### src/rtl/serial2tcp_loopback_core.sv
// Byte-stream loopback endpoint: every byte accepted on the sink is buffered in
// an in-order FIFO and re-emitted unchanged on the source.
module serial2tcp_loopback_core #(
  parameter int DATA_WIDTH = 8,
  parameter int DEPTH      = 16,
  parameter int CNT_WIDTH  = 32
) (
  input  logic                       sys_clk,
  input  logic                       sys_rst,
  output logic                       serial2tcp_source_valid,
  input  logic                       serial2tcp_source_ready,
  output logic [DATA_WIDTH-1:0]      serial2tcp_source_data,
  input  logic                       serial2tcp_sink_valid,
  output logic                       serial2tcp_sink_ready,
  input  logic [DATA_WIDTH-1:0]      serial2tcp_sink_data,
  output logic [$clog2(DEPTH):0]     level,
  output logic [CNT_WIDTH-1:0]       rx_count,
  output logic [CNT_WIDTH-1:0]       tx_count
);

  localparam int PTR_W = $clog2(DEPTH);
  localparam int LVL_W = PTR_W + 1;
  localparam logic [LVL_W-1:0] FULL_LEVEL = LVL_W'(DEPTH);

  logic [DATA_WIDTH-1:0] mem_q [DEPTH];
  logic [PTR_W-1:0]      wr_ptr_q, wr_ptr_d;
  logic [PTR_W-1:0]      rd_ptr_q, rd_ptr_d;
  logic [LVL_W-1:0]      level_q, level_d;
  logic [CNT_WIDTH-1:0]  rx_count_q, rx_count_d;
  logic [CNT_WIDTH-1:0]  tx_count_q, tx_count_d;
  logic                  push, pop;

  // Handshake flags come only from registered level and reset, so there is no
  // combinational path from source_ready to sink_ready or from sink to source.
  always_comb begin
    serial2tcp_sink_ready   = !sys_rst && (level_q != FULL_LEVEL);
    serial2tcp_source_valid = !sys_rst && (level_q != '0);
    serial2tcp_source_data  = mem_q[rd_ptr_q];
    push = serial2tcp_sink_valid && serial2tcp_sink_ready;
    pop  = serial2tcp_source_valid && serial2tcp_source_ready;
    level    = level_q;
    rx_count = rx_count_q;
    tx_count = tx_count_q;
  end

  always_comb begin
    wr_ptr_d   = wr_ptr_q;
    rd_ptr_d   = rd_ptr_q;
    level_d    = level_q;
    rx_count_d = rx_count_q;
    tx_count_d = tx_count_q;
    if (push) begin
      wr_ptr_d   = wr_ptr_q + PTR_W'(1);
      rx_count_d = rx_count_q + CNT_WIDTH'(1);
    end
    if (pop) begin
      rd_ptr_d   = rd_ptr_q + PTR_W'(1);
      tx_count_d = tx_count_q + CNT_WIDTH'(1);
    end
    case ({push, pop})
      2'b10:   level_d = level_q + LVL_W'(1);
      2'b01:   level_d = level_q - LVL_W'(1);
      default: level_d = level_q;
    endcase
  end

  always_ff @(posedge sys_clk) begin
    if (sys_rst) begin
      wr_ptr_q   <= '0;
      rd_ptr_q   <= '0;
      level_q    <= '0;
      rx_count_q <= '0;
      tx_count_q <= '0;
    end else begin
      wr_ptr_q   <= wr_ptr_d;
      rd_ptr_q   <= rd_ptr_d;
      level_q    <= level_d;
      rx_count_q <= rx_count_d;
      tx_count_q <= tx_count_d;
    end
  end

  // Storage is not reset; push is already gated off while sys_rst is high.
  always_ff @(posedge sys_clk) begin
    if (push) begin
      mem_q[wr_ptr_q] <= serial2tcp_sink_data;
    end
  end

endmodule

### config.mk
export PLATFORM = asap7
export DESIGN_NAME = serial2tcp_loopback_core
export DESIGN_NICKNAME = d
export VERILOG_FILES = /design/src/rtl/serial2tcp_loopback_core.sv
export SDC_FILE = /design/constraint.sdc
export NUM_CORES = 1
export LEC_CHECK = 0
export ABC_AREA = 1
export BUFFER_PORTS_ARGS = -buffer_cell BUFx4_ASAP7_75t_R
export CAP_MARGIN = 20
export CORE_MARGIN = 1
export CORE_UTILIZATION = 55
export CORNER = WC
export DETAILED_ROUTE_END_ITERATION = 6
export PLACE_DENSITY = 0.84
export SLEW_MARGIN = 20
export SYNTH_ARGS = -nofsm -noshare
export SYNTH_HDL_FRONTEND = slang
export SYNTH_SLANG_ARGS = --single-unit
### constraint.sdc
# times in ps, capacitances in fF
create_clock -name sys_clk -period 540 [get_ports sys_clk]
set_input_delay 81 -clock sys_clk [delete_from_list [all_inputs] [get_ports sys_clk]]
set_output_delay 81 -clock sys_clk [all_outputs]
set_load 1 [all_outputs]
==> Word-level counts from Yosys, hierarchy flattened <==
Memory sizes are Yosys's and may differ from the RTL's. A register that Yosys moved wholly into a read port is not among the register bits.
Index checks and enable logic that the tools add are counted.
{ "totals": {"ff_bits": 77, "memories": 1, "ram_bits": 128, "output_inout_bits": 79} }
{ "op_classes": {"n_eq_ne": 3, "n_reduce_logical": 7, "mux": 5, "addsub": 6} }
{ "mem_list": {"columns": ["memory", "depth", "word_bits", "rd", "rd_ports_with_merged_regs", "wr", "line", "source"], "rows": [
  ["mem_q", 16, 8, 1, 1, 1, "25", "logic [DATA_WIDTH-1:0] mem_q [DEPTH];"]
]} }
{ "op_table": {"columns": ["op", "n"], "rows": [
  ["$add 32x1->32 const B", 2],
  ["$pmux 5 s2", 1],
  ["$add 4x1->4 const B", 2],
  ["$mux 4", 2],
  ["$add 5x1->5 const B", 1],
  ["$ne 5x5->1 const B", 1],
  ["$reduce_bool 5->1", 1],
  ["$sub 5x1->5 const B", 1],
  ["$logic_and 1x1->1", 4],
  ["$eq 2x1->1 const B", 1],
  ["$eq 2x2->1 const B", 1],
  ["$mux 1", 2],
  ["$reduce_bool 2->1", 1],
  ["$logic_not 1->1", 1]
]} }

==> Longest topological paths before layout <==
Gate-level depths: netlist (run 1).
{ "logic_depth": {"ltp_word": 5, "mapped_depth": 14} }

==> Worst setup path after synthesis (run 1) <==
No wires, ideal clock.
{ "synth_timing": {"path_type": "register to register", "from": "register level_q[3] (netlist: level[3])", "to": "register level_q[2] (netlist: level[2])", "required_ps": 512.4, "slack_ps": -68.4, "t_arrival_ps": 580.8, "n_path_buf": 2, "path_stages_with_launch": 14, "synth_period_minus_slack_ps": 608.4, "cell_sequence": "DFFHQNx1 > NAND2x2 > NOR3x1 > AOI21x1 > NAND2x2 > BUFx6f > INVx2 > NOR2x1 > FAx1 > INVx1 > FAx1 > NAND2x1 > OA211x2 > BUFx2"} }
{ "synth_via": {"elab_chain_len": 5, "word_cells_on_any_way": 10} }
{ "synth_rtl": {"columns": ["element", "line", "source"], "rows": [
  ["from (decl)", "28", "logic [LVL_W-1:0] level_q, level_d;"],
  ["from (signal assigned)", "77", "level_q <= level_d;"],
  ["$ne 5x5->1 (*)", "36", "serial2tcp_sink_ready = !sys_rst && (level_q != FULL_LEVEL);"],
  ["$logic_and 1x1->1 (*)", "36", null],
  ["named net serial2tcp_sink_ready", "14", "output logic serial2tcp_sink_ready,"],
  ["$logic_and 1x1->1 (*)", "39", "push = serial2tcp_sink_valid && serial2tcp_sink_ready;"],
  ["$eq 2x1->1 / $eq 2x2->1 (equally long branches)", "60", "case ({push, pop})"],
  ["$pmux 5 s2 / $reduce_bool 2->1 (equally long branches)", null, null]
]} }
Mark *: on every way through the listed nets, which the timed path passes. The rest lies on a longest branch.
A chain may end at the register's enable or synchronous reset.

==> flow_metrics.py, run 1 <==
metrics = {
    "finish": {
        "antenna_cells": 0,
        "final_nets": 1309,
        "num-fill-cells": 1367,
        "seq_area_um2": 60.97,
        "multiInputGateArea_um2": 79.26,
        "syn_to_final_growth_pct": 11.86,
        "instances_no_fill": 1435,
        "final_util_pct": 62.04,
        "final_layout_size_suffix_gt1_share_pct": 22.16,
    },
    "drt": {
        "wl_mm": 2.866,
        "wl_per_cell_um": 1.997,
        "vias_per_cell": 7.171,
        "drt_iter0_drc": 249,
        "dr.pass1.iters": 7,
        "routed-wl-m4_um": 325,
        "wirelength_m2_mm": 1.099,
        "vias": 10290,
        "ant_nets": 0,
        "drc": 0,
        "wl_m3_mm": 1.367,
    },
    "pwr": {
        "p_per_area_nw_per_um2": 4984,
        "leakage_uw": 2.250,
        "ir_drop_uv": 3461,
    },
    "logic_synthesis": {
        "synthesis.nets": 1224,
        "synthArstFlopShare_pct": 0,
        "ys.flop_type": "DFFHQNx1",
        "netlist.area_leader.share_pct": 40.38,
        "syn_inst": 1210,
        "syn_avg_cell_area_um2": 0.1247,
        "synth-compound-area-share_pct": 24.35,
        "ys_seq_area_share_pct": 40.38,
        "yosysWarnings": 1,
        "ys_top_cells_by_area": "DFFHQNx1 (40%), AO21x1 (12%), NOR2x1 (11%), AOI21x1 (6.0%), NAND2x1 (4.8%)",
        "ys_types": 29,
        "syn-cell-area_um2": 150.9,
        "synth_comb_area_leader": "simple AND/OR/NAND/NOR gates",
        "yosys.area_share.simple_pct": 27.00,
        "synth_largest_area_cell": "DFFHQNx1",
        "synth_seq_cells": 209,
        "synth_xor_area_share_pct": 0.8501,
        "synth_fa_ha_area_share_pct": 0.2705,
    },
    "timing": {
        "setup_viol": 8,
        "timing_hold_violations_final": 0,
        "worst_pin_slew_ps": 222.9,
        "slew_headroom_pct": 30.35,
        "holdWs_ps": 8.896,
        "final_max_slew_viol_count": 0,
        "grt_setup_unrepaired": "true",
        "max_freq_ghz": 1.576,
        "fin_crit_sh_pct": 117.5,
        "fin_crit_ps": 634.5,
        "skew_ps": 10.48,
        "fin_ws_ps": -94.48,
    },
    "die": {
        "dieArea_um2": 344.7,
        "chipWidth_um": 18.57,
        "fp.dieH_um": 18.57,
        "row_count": 61,
        "ios": 91,
        "core_region_area_um2": 272.2,
        "start_util_pct": 55.46,
    },
    "worst_hold_path": {
        "hold_path.class": "in -> reg",
    },
    "setup_path": {
        "crit_type": "reg -> out",
        "path_max_fanout": 37,
        "critPathArrivalTime_ps": 553,
        "cp-start-kind": "flip-flop",
        "end_kind": "output port",
        "required_ps": 459,
    },
    "global_routing": {
        "grt_usage_pct": 10.09,
        "first_global_vias": 9659,
        "overflow": 0,
        "grt_max_degree": 38,
        "grt_pass1_wl_mm": 4.689,
    },
    "placed_design": {
        "dp_cells": 1376,
        "post-place-ws_ps": 11.23,
        "port_buffers": 90,
        "routabilityCongestion": 0.5656,
        "dp_hpwl_mm": 1.964,
    },
    "status": {
        "status": "finished, violations left",
        "violations": "setup timing",
    },
    "clock_network": {
        "cts_buffer_depth": 3,
        "cts_max_level": 1,
        "path_clk_slew_ps": 24,
        "clkSinkCount": 209,
        "cts_root_buf": "BUFx4",
        "worstSkewPairLatency_ps": 141,
        "cts_inserted_buffers": 27,
        "cts_tree": "done",
    },
    "flow_run": {
        "cap_violations": 0,
    },
}
critical path, stage by stage, from the launching register on:
cell      delay (ps)
DFFHQNx3         129
BUFx10            66
AO21x1            42
AO21x1            37
NAND2x1           22
OA21x2            33
AO32x1            37
BUFx4             37
registers in the layout, indices dropped and copies added (netlist names), named ones only:
name      cells
level         5
mem_q       128
rd_ptr_q      4
rx_count     32
tx_count     32
wr_ptr_q      4
where the power goes:
part | internal [uW] | total (uW) | switching, uW | leakage (uW)
Sequential | 397 | 417 | 19.2 | 0.626
Clock | 169 | 295 | 126 | 0.115
Combinational | 67.8 | 130 | 61.0 | 1.51
Total | 633 | 841 | 206 | 2.25
through the flow:
| step | setup TNS (ps) | cell area, um^2 | power, uW |
|---|---|---|---|
| final | -705.6 | 168.8 | 841.5 |
| after global placement | 0 | 160.5 | 549.4 |
| after floorplan | -49.36 | 151.1 | 529.0 |
| after CTS | -704.7 | 168.3 | 841.6 |
| after global routing | -849.6 | 168.8 | 864.3 |
| after detailed placement | 0 | 160.5 | 550.9 |
worst paths after layout:
kind / startpoint / end / slack [ps] / cells past startpoint
hold reg to reg: rx_count[10]$_SDFFE_PP0P_ / rx_count[10]$_SDFFE_PP0P_ / 79 / 1
setup reg to reg: level[2]$_SDFFE_PP0P_ / mem_q[2][3]$_DFFE_PP_ / 24 / 9
setup / recovery: flip-flop / serial2tcp_source_data[0] / -94 / 7
hold / removal: serial2tcp_sink_data[5] / mem_q[6][5]$_DFFE_PP_ / 9 / 2
timing repair:
item,4_1_cts,5_1_grt
cloned,2,0
endpoints found under the hold margin,0,7
endpoints found under the setup margin,8,12
resized for setup,21,3
pin swaps,8,10
setup buffers,4,2
hold buffers,0,4
Yosys cell counts (6+ instances only):
master / count
AO21x1: 215
DFFHQNx1: 209
NOR2x1: 187
INVx1: 99
NAND2x1: 82
AOI21x1: 78
BUFx2: 63
AND3x1: 60
OA21x2: 42
OR3x1: 34
AND2x2: 27
OAI21x1: 17
NAND3x1: 16
BUFx3: 12
NOR2x2: 10
AO32x1: 8
NOR3x1: 8
XOR2x2: 8
OA211x2: 7
AND4x1: 6
cells by family (layout without fill, tap and decap cells):
kind of cell | after synthesis | after routing
buffers and inverters | 183 | 286
XOR/XNOR | 8 | 8
AO/OA/AOI/OAI | 372 | 372
AND/OR/NAND/NOR | 436 | 436
adder cells (fa/ha/maj) | 2 | 2
flip-flops | 209 | 209
final cells by class:
cell class	instances	share of cell area (%)
timing repair buffer	134	8.109
multi-input combinational	818	46.94
tap	122	2.107
sequential	209	36.11
clock buffer	47	3.843
inverter	105	2.884
layer usage:
metal,share of wire (%),track usage [%],up-vias
M7,0,0,-
M6,0,0,0
M5,2.5,1.691,0
M4,11,2.910,78
M3,48,20.43,567
M2,38,24.19,5479
M1,-,-,4166
cells in the final DEF, fill, tap and decap left out, drive strengths merged, types with 4 or more instances in the layout:
cell type	Yosys	routed
AO21	215	215
NOR3	8	8
AND2	27	27
OA21	42	42
INV	105	105
AND4	6	6
BUF	78	181
AOI21	78	78
NAND2	84	84
AO32	8	8
OA211	7	7
DFFHQN	209	209
AOI211	4	4
NAND3	16	16
XOR2	8	8
NOR2	197	197
OAI21	17	17
AND3	60	60
OR3	37	37
No activity file was read; power rests on OpenSTA's default activity.
==> inputs of run 2 (changes only) <==
CORE_UTILIZATION = 60   (was 55)
PLACE_DENSITY = 0.86   (was 0.84)
TNS_END_PERCENT = 20   (was default)
clock period = 727 ps   (was 540 ps; I/O delays follow)
==> run 2 against run 1 <==
  * The run now ends clean
  * Non-clock buffer count fell by 31
  * Die area fell by 7.5%
  * Clock skew rose by 1.6 ps
  * Routed wire length fell by 1.6%
  * Core utilization rose by 5.1 points
  * Final area fell by 1.4%
  * Clock-buffer cell count fell by 3
  * Critical endpoint is now serial2tcp_source_data[1]
  * Highest routed layer unchanged
==> flow_metrics.py, run 2 (same netlist as run 1, synthesis figures left out) <==
metrics = {
    "pwr": {
        "p_per_area_nw_per_um2": 3895,
        "power_uw": 648.3,
        "ir_drop_uv": 2398,
        "leakage_uw": 2.180,
    },
    "clock_network": {
        "cts_buffer_depth": 3,
        "clkSinkCount": 209,
        "path_clk_slew_ps": 25,
        "worstSkewPairLatency_ps": 143,
        "cts_inserted_buffers": 26,
        "cts_root_buf": "BUFx4",
        "cts_max_level": 1,
        "cts_tree": "done",
    },
    "die": {
        "row_count": 58,
        "fp.dieH_um": 17.86,
        "dieArea_um2": 319.0,
        "ios": 91,
        "core_region_area_um2": 247.8,
        "start_util_pct": 60.92,
        "chipWidth_um": 17.86,
    },
    "finish": {
        "fin_area_um2": 166.4,
        "num-fill-cells": 1227,
        "syn_to_final_growth_pct": 10.28,
        "largest_register_ffs": 128,
        "final_cell_mix": "AO21x1 (215), DFFHQNx1 (208), NOR2x1 (187)",
        "final_layout_size_suffix_gt1_share_pct": 20.27,
        "final_nets": 1277,
        "antenna_cells": 0,
        "regMostFlops": "mem_q",
        "mostFrequentLayoutCell": "AO21x1",
    },
    "drt": {
        "drc": 0,
        "wirelength_m2_mm": 1.078,
        "dr.pass1.iters": 4,
        "wl_per_cell_um": 2.016,
        "vias": 10250,
        "vias_per_cell": 7.325,
        "drt_iter0_drc": 198,
        "wl_mm": 2.821,
        "routed-wl-m4_um": 296,
        "wl_m3_mm": 1.376,
        "ant_nets": 0,
    },
    "setup_path": {
        "path_max_fanout": 32,
        "cp-start-kind": "flip-flop",
        "end_kind": "output port",
        "critPathArrivalTime_ps": 598,
        "required_ps": 618,
        "crit_type": "reg -> out",
    },
    "timing": {
        "grt_setup_unrepaired": "false",
        "final_max_slew_viol_count": 0,
        "tns_ps": 0,
        "max_freq_ghz": 1.415,
        "setup_viol": 0,
        "fin_crit_sh_pct": 97.19,
        "fin_crit_ps": 706.6,
        "timing_hold_violations_final": 0,
        "holdWs_ps": 17.45,
        "slew_headroom_pct": 24.01,
        "worst_pin_slew_ps": 243.2,
        "skew_ps": 12.10,
    },
    "global_routing": {
        "grt_usage_pct": 10.47,
        "first_global_vias": 9364,
        "overflow": 0,
        "grt_pass1_wl_mm": 4.538,
        "grt_max_degree": 65,
    },
    "worst_hold_path": {
        "hold_path.class": "in -> reg",
    },
    "placed_design": {
        "dp_hpwl_mm": 1.914,
        "routabilityCongestion": 0.5746,
        "port_buffers": 90,
        "placed_cell_area_um2": 158.4,
    },
    "status": {
        "status": "finished, final reports clean",
    },
    "flow_run": {
        "cap_violations": 0,
    },
}
## run 2: routing by layer
layer | vias to the layer above | global-route usage (%) | part of all wire, %
M2 | 5500 | 25.52 | 38
M6 | 0 | 0 | 0
M1 | 4105 | - | -
M5 | 0 | 1.837 | 2.5
M3 | 567 | 21.33 | 49
M4 | 76 | 2.350 | 10
M7 | - | 0 | 0
## run 2: path summary, 6_finish.rpt
check / start / endpoint / slack [ps] / cells after the start
max: flip-flop / serial2tcp_source_data[1] / 20 / 7
min: sys_rst / level[3]$_SDFFE_PP0P_ / 17 / 2
max reg2reg: level[3]$_SDFFE_PP0P_ / level[3]$_SDFFE_PP0P_ / 119 / 13
min reg2reg: rx_count[10]$_SDFFE_PP0P_ / rx_count[10]$_SDFFE_PP0P_ / 81 / 1
## run 2: critical path: stages, from the launching register on
cell,delay [ps]
DFFHQNx1,91
BUFx2,110
AO21x1,52
AO21x1,24
AND3x1,48
NOR2x1,22
AO32x1,58
BUFx4,43
## run 2: cell type report
| class | count | area, um^2 | share of cell area (%) |
|---|---|---|---|
| timing repair buffer | 103 | 10.59 | 6.360 |
| multi-input combinational | 818 | 79.20 | 47.58 |
| sequential | 209 | 60.97 | 36.63 |
| tap | 116 | 3.383 | 2.032 |
| clock inverter | 4 | 0.2916 | 0.1752 |
| inverter | 105 | 4.811 | 2.891 |
| clock buffer | 44 | 7.203 | 4.327 |
## run 2: power breakdown
group | internal, uW | switching, uW
combinational | 45.8 | 44.4
sequential | 295 | 14.2
clock | 149 | 98.2
total | 489 | 157
## run 2: metrics by stage
step	std cells	utilization [%]	setup WS, ps
after CTS	1397	66.96	3.758
final	1399	67.18	20.43
after global placement	1349	63.93	101.5
after floorplan	1210	-	118.6
after detailed placement	1349	63.93	94.75
after global routing	1399	67.18	0.9268
## run 2: repair_timing
item / CTS / global route
resized for setup: 1 / 5
gates cloned: 0 / 0
setup endpoints to repair: 6 / 8
hold buffers: 0 / 0
setup buffers: 0 / 0
==> inputs of run 3 (changes only) <==
CORE_MARGIN = default   (was 1)
CORE_UTILIZATION = 45   (was 60)
PLACE_DENSITY = 0.7   (was 0.86)
==> run 3 against run 2 <==
  * Worst setup slack worse by 12 ps
  * Sequential share of layout area hardly changed
  * Fmax is 1.7% lower
==> flow_metrics.py, run 3 (same netlist as run 1, synthesis figures left out) <==
metrics = {
    "status": {
        "status": "finished, final reports clean",
    },
    "pwr": {
        "p_per_area_nw_per_um2": 3687,
        "ir_drop_uv": 1214,
        "sequentialPowerShare_pct": 50.3,
        "leakage_uw": 2.190,
        "p_int_uw": 460.3,
        "p_sw_share_pct": 24.73,
        "comb_power_share_pct": 14.7,
        "p_switching_uw": 151.9,
        "power_frac_clock_pct": 34.9,
    },
    "global_routing": {
        "gr-usage-m4_pct": 2.298,
        "grt_max_degree": 65,
        "grt_pass1_wl_mm": 4.636,
        "grt_util_m3_pct": 16.59,
        "top_usage_layer": "M2",
        "overflow": 0,
        "grt_usage_pct": 8.508,
        "grt_use_m2_pct": 20.96,
        "first_global_vias": 9310,
    },
    "die": {
        "row_count": 67,
        "dieArea_um2": 412.7,
        "chipWidth_um": 20.31,
        "core_region_area_um2": 330.2,
        "fp.dieH_um": 20.31,
        "start_util_pct": 45.71,
        "ios": 91,
    },
    "finish": {
        "antenna_cells": 0,
        "final_nets": 1286,
        "regMostFlops": "mem_q",
        "final_layout_size_suffix_gt1_share_pct": 20.65,
        "syn_to_final_growth_pct": 10.39,
        "instances_no_fill": 1422,
        "num-fill-cells": 1702,
        "final_cell_mix": "AO21x1 (215), DFFHQNx1 (207), NOR2x1 (187)",
        "largest_register_ffs": 128,
        "mostFrequentLayoutCell": "AO21x1",
        "final_util_pct": 50.46,
    },
    "clock_network": {
        "cts_tree": "done",
        "cts_inserted_buffers": 27,
        "path_clk_slew_ps": 22,
        "clkSinkCount": 209,
        "worstSkewPairLatency_ps": 141,
        "holdBufCountCts": 0,
        "cts_max_level": 1,
        "cts_root_buf": "BUFx4",
        "cts_buffer_depth": 3,
        "post-cts-setup-buffers": 0,
    },
    "setup_path": {
        "critPathArrivalTime_ps": 610,
        "crit_type": "reg -> out",
        "path_max_fanout": 64,
        "end_kind": "output port",
        "cp-start-kind": "flip-flop",
        "reg2reg_slack_ps": 134,
        "required_ps": 618,
    },
    "drt": {
        "ant_nets": 0,
        "dr.pass1.iters": 3,
        "wl_mm": 2.936,
        "drc": 0,
        "vias": 10280,
        "vias_per_cell": 7.230,
        "wl_per_cell_um": 2.065,
        "drt_iter0_drc": 250,
    },
    "timing": {
        "fin_crit_sh_pct": 98.88,
        "max_freq_ghz": 1.391,
        "grt_setup_unrepaired": "true",
        "final_max_slew_viol_count": 0,
        "slew_headroom_pct": 26.40,
        "timing_hold_violations_final": 0,
        "fin_crit_ps": 718.9,
        "worst_pin_slew_ps": 235.5,
        "skew_ps": 10.05,
        "setup_viol": 0,
    },
    "worst_hold_path": {
        "hold_path.class": "in -> reg",
    },
    "placed_design": {
        "port_buffers": 90,
        "dp_cells": 1367,
        "routabilityCongestion": 0.5393,
        "dp_hpwl_mm": 1.927,
    },
    "flow_run": {
        "cap_violations": 0,
    },
}
run 3: cell types whose count changed in the layout (fill, tap and decap cells not counted), moves of 2 or more:
cell    delta
BUFx10     -7
BUFx2      +5
BUFx4f     +4
BUFx5      +2
BUFx6f     +4
INVx3      -3
run 3: metrics by stage:
stage               hold WS, ps  power [uW]  area (um^2)  worst slack, ps  TNS [ps]
floorplan                 75.58       393.0        150.9            118.6         0
global placement          78.38       407.4        159.0            123.6         0
detailed placement        78.58       408.0        159.0            111.9         0
CTS                       10.53       616.7        165.3            5.360         0
global route              6.415       631.5        166.6           -3.120    -3.621
finish                    17.32       614.4        166.6            8.148         0
run 3: layout make-up:
type,count,area [um^2],area share (%)
repair buffers,111,11.52,6.913
clock buffers,44,6.138,3.684
inverters,105,4.768,2.861
clock inverters,1,0.1021,0.06125
well taps,134,3.907,2.345
multi-input cells,818,79.20,47.53
flip-flops and latches,209,60.99,36.60
run 3: path summary, 6_finish.rpt:
check,from,end,depth (start not counted)
hold / removal,sys_rst,tx_count[28]$_SDFFE_PP0P_,2
setup / recovery,flip-flop,serial2tcp_source_data[0],7
hold reg to reg,rx_count[10]$_SDFFE_PP0P_,rx_count[10]$_SDFFE_PP0P_,1
setup reg to reg,level[3]$_SDFFE_PP0P_,level[3]$_SDFFE_PP0P_,12
run 3: routing by layer:
layer | wire length (um) | part of all wire, %
M5 | 76 | 2.6
M7 | 0 | 0
M4 | 260 | 8.9
M6 | 1 | 0.034
M3 | 1365 | 46
M2 | 1232 | 42
run 3: timing repair:
| item | CTS | global route |
|---|---|---|
| gates resized for setup | 0 | 2 |
| endpoints found under the setup margin | 0 | 8 |
| endpoints found under the hold margin | 0 | 0 |
run 3: worst max-delay path, cell delays in order, from the launching register on:
cell	delay, ps
DFFHQNx3	112
BUFx5	86
AO21x1	59
AO21x1	36
NAND2x1	22
OA21x2	34
AO32x1	42
BUFx4	40
run 3: power groups by stage:
stage | Clock, uW | Sequential, uW | Combinational (uW)
3_3_place_gp | 0 | 318 | 89.8
3_5_place_dp | 0 | 318 | 90.3
6_report | 215 | 309 | 90.6
2_1_floorplan | 0 | 316 | 76.6
5_1_grt | 226 | 310 | 95.4
4_1_cts | 217 | 309 | 90.7
